[config.mk]
export PLATFORM = ihp-sg13g2
export DESIGN_NAME = serial_match_scheduler
export DESIGN_NICKNAME = d
export VERILOG_FILES = /design/src/rtl/serial_match_pkg.sv /design/src/rtl/serial_match_scheduler_seq_detect_core.sv /design/src/rtl/serial_match_scheduler.sv
export SDC_FILE = /design/constraint.sdc
export NUM_CORES = 1
export LEC_CHECK = 0
export ABC_AREA = 0
export BUFFER_PORTS_ARGS = -buffer_cell sg13g2_buf_2
export CAP_MARGIN = 20
export CORE_MARGIN = 20
export CORE_UTILIZATION = 40
export DETAILED_ROUTE_END_ITERATION = 8
export PLACE_DENSITY = 0.74
export SYNTH_ARGS = -nofsm -noshare
export SYNTH_HDL_FRONTEND = slang
export SYNTH_SLANG_ARGS = --single-unit
[constraint.sdc]
create_clock -name clk -period 1.08 [get_ports clk]
set_input_delay 0.108 -clock clk [delete_from_list [all_inputs] [get_ports clk]]
set_output_delay 0.108 -clock clk [all_outputs]
set_load 0.005 [all_outputs]
[src/rtl/serial_match_pkg.sv]
`default_nettype none
// ============================================================================
//  Module      : serial_match_pkg
//  Description : Shared types for the serial match scheduler: controller
//                state encoding, detector state encoding and the round-robin
//                requester pick function.
//  Revision    : 1.0 - initial release
// ============================================================================
package serial_match_pkg;

    typedef enum logic [1:0] {
        IDLE   = 2'd0,
        LOAD   = 2'd1,
        SHIFT  = 2'd2,
        REPORT = 2'd3
    } ctrl_state_t;

    typedef enum logic [1:0] {
        A = 2'd0,
        B = 2'd1,
        C = 2'd2,
        D = 2'd3
    } det_state_t;

    // Returns the first set bit of 'valid' searching upward from ptr+1
    // modulo nreq. The loop runs from the farthest candidate to the nearest,
    // so the nearest valid requester is the last (winning) assignment.
    // Returns 0 when nothing is valid; callers qualify with an any-valid flag.
    function automatic int rr_pick(input logic [31:0] valid,
                                   input int          ptr,
                                   input int          nreq);
        int          pick;
        int          idx;
        logic [31:0] sh;
        pick = 0;
        for (int k = nreq; k >= 1; k--) begin
            idx = (ptr + k) % nreq;
            sh  = valid >> idx;
            if (sh[0]) begin
                pick = idx;
            end
        end
        return pick;
    endfunction

endpackage
`default_nettype wire

[src/rtl/serial_match_scheduler_seq_detect_core.sv]
`default_nettype none
// ============================================================================
//  Module      : seq_detect_core
//  Description : Moore "0-then-1" serial pattern detector.
//                A: 0->B 1->A   B: 0->B 1->C   C->D   D->A
//                y is high in A and D.
//  Ports       : clk, rst_n  - clock, async active-low reset (to A)
//                clr         - synchronous force to A (wins over en)
//                en          - advance on x this cycle
//                x           - serial input bit
//                next_is_c   - combinational: next state would be C
//                y           - Moore output
//  Revision    : 1.0 - initial release
// ============================================================================
module seq_detect_core
    import serial_match_pkg::*;
(
    input  logic clk,
    input  logic rst_n,
    input  logic clr,
    input  logic en,
    input  logic x,
    output logic next_is_c,
    output logic y
);

    det_state_t r_state;
    det_state_t w_next;

    always_comb begin
        w_next = r_state;
        case (r_state)
            A:       w_next = x ? A : B;
            B:       w_next = x ? C : B;
            C:       w_next = D;
            D:       w_next = A;
            default: w_next = A;
        endcase
    end

    always_ff @(posedge clk or negedge rst_n) begin
        if (!rst_n) begin
            r_state <= A;
        end else if (clr) begin
            r_state <= A;
        end else if (en) begin
            r_state <= w_next;
        end
    end

    assign next_is_c = (w_next == C);
    assign y         = (r_state == A) || (r_state == D);

endmodule
`default_nettype wire

[src/rtl/serial_match_scheduler.sv]
`default_nettype none
// ============================================================================
//  Module      : serial_match_scheduler
//  Description : Round-robin shares one serial pattern detector among NREQ
//                requesters. The granted W-bit word is shifted LSB-first
//                through the detector; detections are counted and returned
//                as one result per word, tagged with the requester id.
//  Ports       : clk, rst_n           - clock, async active-low reset
//                req_valid/req_data   - per-requester word offer
//                req_ready            - one-hot accept pulse (LOAD cycle)
//                res_valid/res_ready  - result handshake
//                res_id, res_count    - requester index, detection count
//                busy                 - controller not in IDLE
//  Revision    : 1.0 - initial release
// ============================================================================
module serial_match_scheduler
    import serial_match_pkg::*;
#(
    parameter int NREQ = 4,
    parameter int W    = 8,
    parameter int IDW  = $clog2(NREQ),
    parameter int CW   = $clog2(W + 1)
) (
    input  logic              clk,
    input  logic              rst_n,
    input  logic [NREQ-1:0]   req_valid,
    input  logic [NREQ*W-1:0] req_data,
    output logic [NREQ-1:0]   req_ready,
    output logic              res_valid,
    input  logic              res_ready,
    output logic [IDW-1:0]    res_id,
    output logic [CW-1:0]     res_count,
    output logic              busy
);

    ctrl_state_t     r_state;
    ctrl_state_t     w_next_state;
    logic [IDW-1:0]  r_rr_ptr;
    logic [IDW-1:0]  r_grant;
    logic [W-1:0]    r_shift;
    logic [CW-1:0]   r_bit_cnt;
    logic [CW-1:0]   r_count;
    logic [IDW-1:0]  w_pick;
    logic            w_any;
    logic            w_last_bit;
    logic            w_next_is_c;
    logic            w_det_y_unused;
    logic [NREQ-1:0] w_req_ready;

    assign w_any      = |req_valid;
    assign w_pick     = IDW'(rr_pick(32'(req_valid), int'(r_rr_ptr), NREQ));
    assign w_last_bit = (r_bit_cnt == CW'(W - 1));

    always_ff @(posedge clk or negedge rst_n) begin
        if (!rst_n) begin
            r_state <= IDLE;
        end else begin
            r_state <= w_next_state;
        end
    end

    always_comb begin
        w_next_state = r_state;
        case (r_state)
            IDLE:    if (w_any)      w_next_state = LOAD;
            LOAD:                    w_next_state = SHIFT;
            SHIFT:   if (w_last_bit) w_next_state = REPORT;
            REPORT:  if (res_ready)  w_next_state = IDLE;
            default:                 w_next_state = IDLE;
        endcase
    end

    // Datapath: grant capture, word load, serial shift and counting.
    // The pointer only moves at result handoff so a stalled consumer
    // cannot skew fairness.
    always_ff @(posedge clk or negedge rst_n) begin
        if (!rst_n) begin
            r_rr_ptr  <= IDW'(NREQ - 1);
            r_grant   <= '0;
            r_shift   <= '0;
            r_bit_cnt <= '0;
            r_count   <= '0;
        end else begin
            case (r_state)
                IDLE: begin
                    if (w_any) begin
                        r_grant <= w_pick;
                    end
                end
                LOAD: begin
                    r_shift   <= req_data[r_grant*W +: W];
                    r_bit_cnt <= '0;
                    r_count   <= '0;
                end
                SHIFT: begin
                    r_shift   <= r_shift >> 1;
                    r_bit_cnt <= r_bit_cnt + 1'b1;
                    // Counting on the detector's next state includes the
                    // final bit of the word.
                    if (w_next_is_c) begin
                        r_count <= r_count + 1'b1;
                    end
                end
                REPORT: begin
                    if (res_ready) begin
                        r_rr_ptr <= r_grant;
                    end
                end
                default: ;
            endcase
        end
    end

    seq_detect_core u_detect (
        .clk       (clk),
        .rst_n     (rst_n),
        .clr       (r_state == LOAD),
        .en        (r_state == SHIFT),
        .x         (r_shift[0]),
        .next_is_c (w_next_is_c),
        .y         (w_det_y_unused)
    );

    always_comb begin
        w_req_ready = '0;
        if (r_state == LOAD) begin
            w_req_ready[r_grant] = 1'b1;
        end
    end

    assign req_ready = w_req_ready;
    assign res_valid = (r_state == REPORT);
    assign res_id    = r_grant;
    assign res_count = r_count;
    assign busy      = (r_state != IDLE);

endmodule
`default_nettype wire

==> results of run 1 <==
[sequential cells by signal, indices dropped and copies added (netlist names)]
signal,flops
u_detect.r_state,2
res_id,2
res_count,4
r_shift,8
r_state,2
r_bit_cnt,4
r_rr_ptr,2
[metrics by stage]
| stage | util (%) | power, mW | std cells | setup slack, ns | hold WS, ns |
|---|---|---|---|---|---|
| after detailed placement | 50.8 | 3.51 | 260 | 0.159 | 0.265 |
| after global placement | 50.8 | 3.49 | 260 | 0.161 | 0.260 |
| after floorplan | - | 3.11 | 196 | 0.273 | 0.183 |
| after CTS | 51.9 | 3.87 | 265 | 0.0137 | 0.0558 |
| after global routing | 52.1 | 4.13 | 265 | 0.0158 | 0.0572 |
| final | 52.1 | 3.86 | 265 | 0.113 | 0.0652 |
[power breakdown]
group / internal [mW] / switching (mW)
Sequential: 1.70 / 0.221
Clock: 0.171 / 0.182
Combinational: 0.797 / 0.786
Total: 2.67 / 1.19
[path summary, 6_finish.rpt]
kind	from	endpoint	slack, ns	cells after the start
setup / recovery	res_id[0]$_DFFE_PN0P_	req_ready[3]	0.11	4
hold / removal	res_ready	r_state[1]$_DFFE_PN0P_	0.07	2
setup reg to reg	r_shift[0]$_DFFE_PN0P_	res_count[3]$_DFFE_PN0P_	0.16	4
hold reg to reg	r_shift[7]$_DFFE_PN0P_	r_shift[7]$_DFFE_PN0P_	0.32	2
max in group asynchronous	rst_n	res_count[1]$_DFFE_PN0P_	0.65	2
min in group asynchronous	rst_n	r_state[0]$_DFFE_PN0P_	0.16	1
[routing by layer]
metal	wire [um]	track usage (%)
Metal3	2780	9.22
Metal4	125	0
Metal5	0	0
Metal2	2910	12.0
[timing repair]
action / 4_1_cts / 5_1_grt
setup buffers: 0 / 0
endpoints found under the setup margin: 0 / 3
hold buffers: 0 / 0
resized for setup: 0 / 3
hold endpoints to repair: 0 / 0
[cell type report]
cell class | count | share of cell area (%)
clock buffers | 5 | 2.07
inverters | 13 | 2.02
multi-input cells | 147 | 43.7
flip-flops and latches | 24 | 33.5
repair buffers | 76 | 18.7
[kinds of logic (layout without fill, tap and decap cells)]
family	Yosys count	count (layout)
AO/OA/AOI/OAI	56	56
multiplexers	17	17
AND/OR/NAND/NOR	74	74
buffers and inverters	25	94
flip-flops	24	24
[worst max-delay path: stages (launching register included)]
cell and delay (ns):
dfrbpq_1 0.25, buf_4 0.15, inv_1 0.05, nor3_1 0.11, buf_2 0.11
[layout by cell type (no fill, tap or decap)]
cell type,Yosys,routed
a21o_1,2,2
a21oi_1,9,9
a221oi_1,1,1
a22oi_1,4,4
and2_1,2,2
buf_1,2,21
buf_2,8,54
buf_4,0,6
dfrbpq_1,24,24
inv_1,13,13
mux2_1,13,13
mux2_2,2,2
mux4_1,2,2
nand2_1,24,23
nand2_2,0,1
nand2b_1,9,9
nand2b_2,1,1
nand3_1,5,5
nand3b_1,1,1
nand4_1,7,7
nor2_1,7,7
nor2_2,2,2
nor2b_1,2,2
nor2b_2,1,1
nor3_1,9,9
nor4_1,1,1
o21ai_1,40,40
or2_1,2,2
or4_1,1,1
==> metrics.csv, run 1 <==
metric;value;unit
design area;3510;um^2
largest net degree at the start of global routing;9;
drt pass-1 iters;4;
Period minus WS final;0.967;ns
Arr. time, crit path;0.86;ns
multiplexer area fraction after synthesis;12.1;%
Via density;5.77;
via count;1530;
count leader, synth;o21ai_1;
tapcell count;0;
Netlist Area Pre-Place;2910;um^2
xor/xnor share of the synthesized area;0;%
Synth Instances;196;
clock buffer depth;2;
Starting Density;43.2;%
routability cong.;0.551;
Total GRT Usage;5.23;%
htree depth;2;
Warnings, synthesis;1;
total grt overflow;0;
WP data required;0.97;ns
DP Area;3430;um^2
Setup CP Type;register to output pin;
Inserted Clock Buffers;5;
critical-path maximum fanout;7;
DR DRC count;0;
power per cell area;1100;nW/um^2
Layout area overhead;20.6;%
pins over their fanout limit;0;
outcome;finished, final reports clean;
Critical Path Start Type;register;
Synthesized Nets;235;
clock sink count;24;
area of the multi-input gates;1530;um^2
Fillers;384;
main flop type after synthesis;dfrbpq_1;
TritonCTS clock tree;built;
Worst-Margin Slew;0.241;ns
Reg area;1180;um^2
die height;125;um
max-cap viol count;0;
post-synth top area cell;dfrbpq_1;
# IOs;51;
main combinational cell family by area after synthesis;simple AND/OR/NAND/NOR gates;
post-synthesis compound-gate area fraction;18.1;%
RSZ-0062 raised after global routing;false;
Clock Latency Late Sink;0.19;ns
share of the synthesized area in the top cell type;40.4;%
Clock Pin Slew Worst Setup and Hold Paths;0.04;ns
Fmax achieved;1030;MHz
Yosys cell types;28;
Slew Viols, Final;0;
Port Buffer Count;50;
Total Routed Length;5820;um
average cell area after synthesis;14.9;um^2
setup TNS;0;ns
clock root cell;buf_4;
global-route wire length before repair;9170;um
Row Count;21;
post-synthesis simple-gate area fraction;22.4;%
Fin. Hold Viols;0;
largest cells by area after synthesis;dfrbpq_1 (40%), o21ai_1 (12%), mux2_1 (8.1%);
Layout Nets;306;
vias in the first global route;1577;
Final setup viols;0;
core area;6740;um^2
ANT nets after route;0;
DRT iter0 DRCs;61;
Slew headroom;90.4;%
die area;15700;um^2
Setup Skew;0.00454;ns
VDD IR-drop max;8.66;mV
Hold WC Path Type;input pin to register;
share of cells above drive strength 1;25.3;%
DIE WIDTH;125;um
Pleak;222;nW
diode count;0;
initial antenna violation count;0;
Seq cells post-synth;24;
synth cell count leaders;o21ai_1 (40), dfrbpq_1 (24), nand2_1 (24), inv_1 (13), mux2_1 (13);
post-synthesis sequential area ratio;40.4;%
CP endpoint kind;output pin;
Period Utilization, post-route;89.6;%
half-perimeter wire length after placement;4750;um
WL/cell;22.0;um
Note: power is estimated with default switching activity, not from simulation.
==> inputs of run 2 (changes only) <==
Settings changed: CTS_BUF_LIST set to sg13g2_buf_16, SKIP_CTS_REPAIR_TIMING set to 1.
==> run 2 against run 1 <==
Against the previous run:
- sequential share of layout area is 1.3 points lower
- highest routed layer unchanged
- first-iteration DRC count fell by 4.9%
- sequential power barely moved
- non-clock buffer count stayed put
- wire length up 0.53%
- utilization up 2.2 points
- maximum frequency is 4.5% higher
- clock power grew to 2.6 times the previous value
- sequential cell count unchanged
- global-route usage about the same
- cell count unchanged
- setup slack better by 0.042 ns
==> metrics.csv, run 2 (synthesized netlist as in run 1, its figures left out) <==
metric;value;unit;change
RSZ-0062 raised after global routing;false;;
fin worst setup slack;0.155;ns;+0.0420 ns
pins over their fanout limit;0;;unchanged
Fillers;378;;-1.6%
Inst Count DP;260;;unchanged
die height;125;um;unchanged
Total GRT Usage;5.25;%;+0.026 points
Setup CP Type;register to output pin;;
critical path's slowest cell;dfrbpq_1;;
Arr. time, crit path;0.82;ns;-0.04 ns
Hold WC Path Type;input pin to register;;
Critical Path Start;res_id[0]$_DFFE_PN0P_;;
Row Count;21;;unchanged
clock sink count;24;;unchanged
vias in the first global route;1575;;-0.13%
Clk network pwr share;21.0;%;+12 points
CP max stage delay;0.23;ns;-0.02 ns
# IOs;51;;unchanged
power per cell area;1210;nW/um^2;+10%
setup TNS;0;ns;unchanged
WL/cell;22.1;um;+0.53%
critical-path maximum fanout;7;;unchanged
CP endpoint kind;output pin;;
Slew Viols, Final;0;;unchanged
Starting Density;43.2;%;unchanged
Placement Setup Slack;0.159;ns;unchanged
die area;15700;um^2;unchanged
min-delay src;res_ready;;
Sw Share;28.5;%;-2.3 points
origin of the critical flop-to-flop path;r_shift[0]$_DFFE_PN0P_;;
drt pass-1 iters;4;;unchanged
share of cells above drive strength 1;24.9;%;-0.38 points
Setup Skew;0.00310;ns;-0.00144 ns
half-perimeter wire length after placement;4750;um;unchanged
TritonCTS clock tree;built;;
ANT nets after route;0;;unchanged
clock root cell;buf_16;;
Critical Path Start Type;register;;
worst path cell trace;buf_2, inv_1, nor3_1, buf_2;;
Logic pwr share;35.5;%;-5.5 points
Clock Pin Slew Worst Setup and Hold Paths;0.02;ns;-0.02 ns
global-route wire length before repair;9170;um;unchanged
Period Utilization, post-route;85.7;%;-3.9 points
Pleak;217;nW;-2.2%
routability cong.;0.551;;unchanged
DR DRC count;0;;unchanged
Reg area;1180;um^2;unchanged
Slew headroom;90.3;%;about the same
largest net degree at the start of global routing;9;;unchanged
DP Area;3430;um^2;unchanged
WP data required;0.97;ns;about the same
VDD IR-drop max;8.70;mV;+0.44%
DIE WIDTH;125;um;unchanged
Via density;5.80;;+0.46%
Port Buffer Count;50;;unchanged
most used cell, CP;buf_2;;
tapcell count;0;;unchanged
Clock Latency Late Sink;0.14;ns;-0.05 ns
area of the multi-input gates;1530;um^2;-0.24%
outcome;finished, final reports clean;;
Total Routed Length;5850;um;+0.53%
Fin. Hold Viols;0;;unchanged
most frequent cells in the layout;buf_2 (55), o21ai_1 (40), nand2_1 (24), dfrbpq_1 (24), buf_1 (21);;
initial antenna violation count;0;;unchanged
Layout Nets;306;;unchanged
Biggest register;r_shift;;
diode count;0;;unchanged
htree depth;2;;unchanged
Fmax achieved;1080;MHz;+4.5%
Worst-Margin Slew;0.243;ns;+0.00163 ns
Inserted Clock Buffers;5;;unchanged
via count;1537;;+0.46%
Layout area overhead;25.5;%;
commonest non-fill, non-tap cell in the layout;buf_2;;
Period minus WS final;0.925;ns;-0.0420 ns
max reg flops;8;;unchanged
clock buffer depth;2;;unchanged
P_sw;1.27;mW;+6.6%
Final setup viols;0;;unchanged
internal power;3.17;mW;+19%
Finished Layout Cells;265;;unchanged
core area;6740;um^2;unchanged
Seq pwr share;43.4;%;-6.4 points
hold_ws;0.125;ns;+0.0601 ns
max-cap viol count;0;;unchanged
design area;3660;um^2;+4.1%
total grt overflow;0;;unchanged
DRT iter0 DRCs;58;;-4.9%
-- run 2: changes by cell type in the layout (fill, tap and decap cells not counted) --
cell,before,now
buf_2,54,55
nand2_1,23,24
buf_4,6,0
buf_16,0,5
nand2_2,1,0
-- run 2: power by group through the flow --
stage	Sequential, mW	Combinational (mW)	Clock, mW
2_1_floorplan	1.86	1.25	0
3_3_place_gp	1.93	1.56	0
3_5_place_dp	1.94	1.57	0
4_1_cts	1.93	1.58	0.945
5_1_grt	1.97	1.76	0.977
6_report	1.93	1.58	0.932
-- run 2: routing by layer --
metal   global-route usage [%]  up-vias  part of all wire (%)  routed length [um]
Metal1                       -      853                     -                   -
Metal2                    12.6      663                    51                3000
Metal3                    8.88       21                    47                2720
Metal4                       0        0                   2.1                 125
Metal5                       0        -                     0                   0
-- run 2: area by class of cell --
| cell class | instances | area share (%) |
|---|---|---|
| flip-flops and latches | 24 | 32.2 |
| clock buffers | 5 | 6.20 |
| repair buffers | 76 | 17.8 |
| inverters | 13 | 1.94 |
| multi-input cells | 147 | 41.9 |
-- run 2: critical path: cells and delay by family, from the launching register on --
kind	cells	cell delay (ns)
buffers and inverters	3	0.34
and+or+nand+nor	1	0.11
DFF	1	0.23
-- run 2: per-stage QoR --
| stage | utilization [%] | power, mW |
|---|---|---|
| after floorplan | - | 3.11 |
| after global placement | 50.8 | 3.49 |
| after detailed placement | 50.8 | 3.51 |
| after CTS | 54.2 | 4.46 |
| after global routing | 54.2 | 4.71 |
| final | 54.2 | 4.44 |
-- run 2: path summary, 6_finish.rpt --
path | end | slack [ns] | cells after the start
max | req_ready[3] | 0.15 | 4
min | r_state[1]$_DFFE_PN0P_ | 0.13 | 2
max reg2reg | res_count[3]$_DFFE_PN0P_ | 0.16 | 4
min reg2reg | r_shift[7]$_DFFE_PN0P_ | 0.31 | 2
max in group asynchronous | res_count[1]$_DFFE_PN0P_ | 0.59 | 2
min in group asynchronous | r_state[1]$_DFFE_PN0P_ | 0.22 | 1
==> inputs of run 3 (changes only) <==
--- a/config.mk
+++ b/config.mk
@@ -11,7 +11,6 @@
 export CORE_MARGIN = 20
-export CORE_UTILIZATION = 40
+export CORE_UTILIZATION = 53
 export CTS_BUF_LIST = sg13g2_buf_16
 export DETAILED_ROUTE_END_ITERATION = 8
-export PLACE_DENSITY = 0.74
-export SKIP_CTS_REPAIR_TIMING = 1
+export PLACE_DENSITY = 0.91
 export SYNTH_ARGS = -nofsm -noshare
--- a/constraint.sdc
+++ b/constraint.sdc
@@ -3,2 +3,2 @@
 set_output_delay 0.108 -clock clk [all_outputs]
-set_load 0.005 [all_outputs]
+set_load 0.1 [all_outputs]
==> run 3 against run 2 <==
Against the previous run:
- cell area grew 6.7%
- sequential power rose by 3%
- combinational power up 34%
- critical path type unchanged
- critical endpoint unchanged
==> metrics.csv, run 3 (synthesized netlist as in run 1, its figures left out) <==
metric;value;unit;change
total grt overflow;0;;unchanged
Placement Setup Slack;0.151;ns;-0.00804 ns
core area;5030;um^2;-25%
Hold Crit Depth;2;;unchanged
clock sink count;24;;unchanged
Via density;6.00;;+3.4%
vias in the first global route;1612;;+2.3%
Period Utilization, post-route;93.0;%;+7.4 points
WP data required;0.97;ns;about the same
Pwr Total;5.06;mW;+14%
# IOs;51;;unchanged
ANT nets after route;0;;unchanged
htree depth;2;;unchanged
Clock Latency Late Sink;0.13;ns;about the same
Fmax achieved;995;MHz;-7.9%
tapcell count;0;;unchanged
Slew Viols, Final;0;;unchanged
RSZ-0062 raised after global routing;false;;
Pleak;104;nW;-52%
max reg flops;8;;unchanged
Slew headroom;91.1;%;+0.77 points
Biggest register;r_shift;;
Port Buffer Count;50;;unchanged
TritonCTS clock tree;built;;
die height;114;um;-8.9%
half-perimeter wire length after placement;5300;um;+12%
VDD IR-drop max;7.76;mV;-11%
diode count;0;;unchanged
global-route wire length before repair;10300;um;+12%
CP endpoint kind;output pin;;
outcome;finished, final reports clean;;
Reg area;1180;um^2;+0.31%
Total Routed Length;6550;um;+12%
critical-path maximum fanout;8;;+1
largest net degree at the start of global routing;9;;unchanged
Period minus WS final;1.00;ns;+0.0794 ns
pins over their fanout limit;0;;unchanged
Hold WC Path Type;input pin to register;;
DIE WIDTH;114;um;-8.9%
hold_ws;0.138;ns;+0.0125 ns
routability cong.;0.604;;+9.6%
Setup Skew;0.000857;ns;-0.00224 ns
area of the multi-input gates;1560;um^2;+2.1%
clock buffer depth;2;;unchanged
fin worst setup slack;0.0753;ns;-0.0794 ns
DRT iter0 DRCs;68;;+17%
Fin. Hold Viols;0;;unchanged
Arr. time, crit path;0.90;ns;+0.08 ns
Total GRT Usage;7.39;%;+2.1 points
Starting Density;57.9;%;+15 points
setup TNS;0;ns;unchanged
CTS Hold Buffers Added;0;;
Row Count;18;;-14%
Setup CP Type;register to output pin;;
Critical Path Start Type;register;;
power per cell area;1300;nW/um^2;+6.7%
commonest non-fill, non-tap cell in the layout;buf_2;;
Worst-Margin Slew;0.223;ns;-0.0194 ns
initial antenna violation count;0;;unchanged
max-cap viol count;0;;unchanged
Inserted Clock Buffers;5;;unchanged
Finished Layout Cells;269;;+1.5%
R2R cell count;5;;+1
Layout Nets;307;;+0.33%
Clock Pin Slew Worst Setup and Hold Paths;0.02;ns;about the same
Fillers;219;;-42%
share of cells above drive strength 1;28.3;%;+3.3 points
via count;1613;;+4.9%
DR DRC count;0;;unchanged
WL/cell;24.4;um;+10%
Layout area overhead;34.0;%;
Inst Count DP;261;;+0.38%
cells resized by post-CTS repair;0;;
die area;13000;um^2;-17%
Post-CTS Setup Repair Bufs;0;;
most frequent cells in the layout;buf_2 (51), o21ai_1 (40), nand2_1 (23);;
Final setup viols;0;;unchanged
drt pass-1 iters;4;;unchanged
clock root cell;buf_16;;
run 3: power by group:
| part | internal [mW] | total [mW] | switching (mW) |
|---|---|---|---|
| logic | 0.878 | 2.12 | 1.24 |
| clock network | 0.682 | 0.957 | 0.275 |
| registers | 1.72 | 1.98 | 0.263 |
| total | 3.28 | 5.06 | 1.78 |
run 3: metal layers:
metal / routed length (um) / vias up / GRT usage (%)
Metal4: 134 / 0 / 0
Metal3: 2860 / 27 / 11.1
Metal1: - / 858 / -
Metal2: 3560 / 728 / 19.6
Metal5: 0 / - / 0
run 3: final timing paths:
check	to	from	slack, ns
hold / removal	r_state[1]$_DFFE_PN0P_	res_ready	0.14
hold reg to reg	r_shift[7]$_DFFE_PN0P_	r_shift[7]$_DFFE_PN0P_	0.31
setup reg to reg	r_bit_cnt[3]$_DFFE_PN0P_	r_state[1]$_DFFE_PN0P_	0.11
max in group asynchronous	r_rr_ptr[1]$_DFFE_PN1P_	rst_n	0.58
min in group asynchronous	r_shift[5]$_DFFE_PN0P_	rst_n	0.21
setup / recovery	req_ready[3]	res_id[0]$_DFFE_PN0P_	0.08
run 3: critical path, stage by stage (launching register included):
cell	delay, ns
dfrbpq_2	0.23
buf_2	0.17
inv_8	0.04
nor3_2	0.17
buf_16	0.14
run 3: final cells by class:
type / count / area share, %
repair buffers: 77 / 21.0
flip-flops and latches: 24 / 30.2
inverters: 13 / 2.46
clock inverters: 3 / 0.418
clock buffers: 5 / 5.81
multi-input cells: 147 / 40.1
run 3: stage by stage:
step | utilization, % | area [um^2]
finish | 77.6 | 3900
global placement | 72.8 | 3660
global route | 77.6 | 3900
floorplan | - | 3060
CTS | 77.6 | 3900
detailed placement | 72.8 | 3660
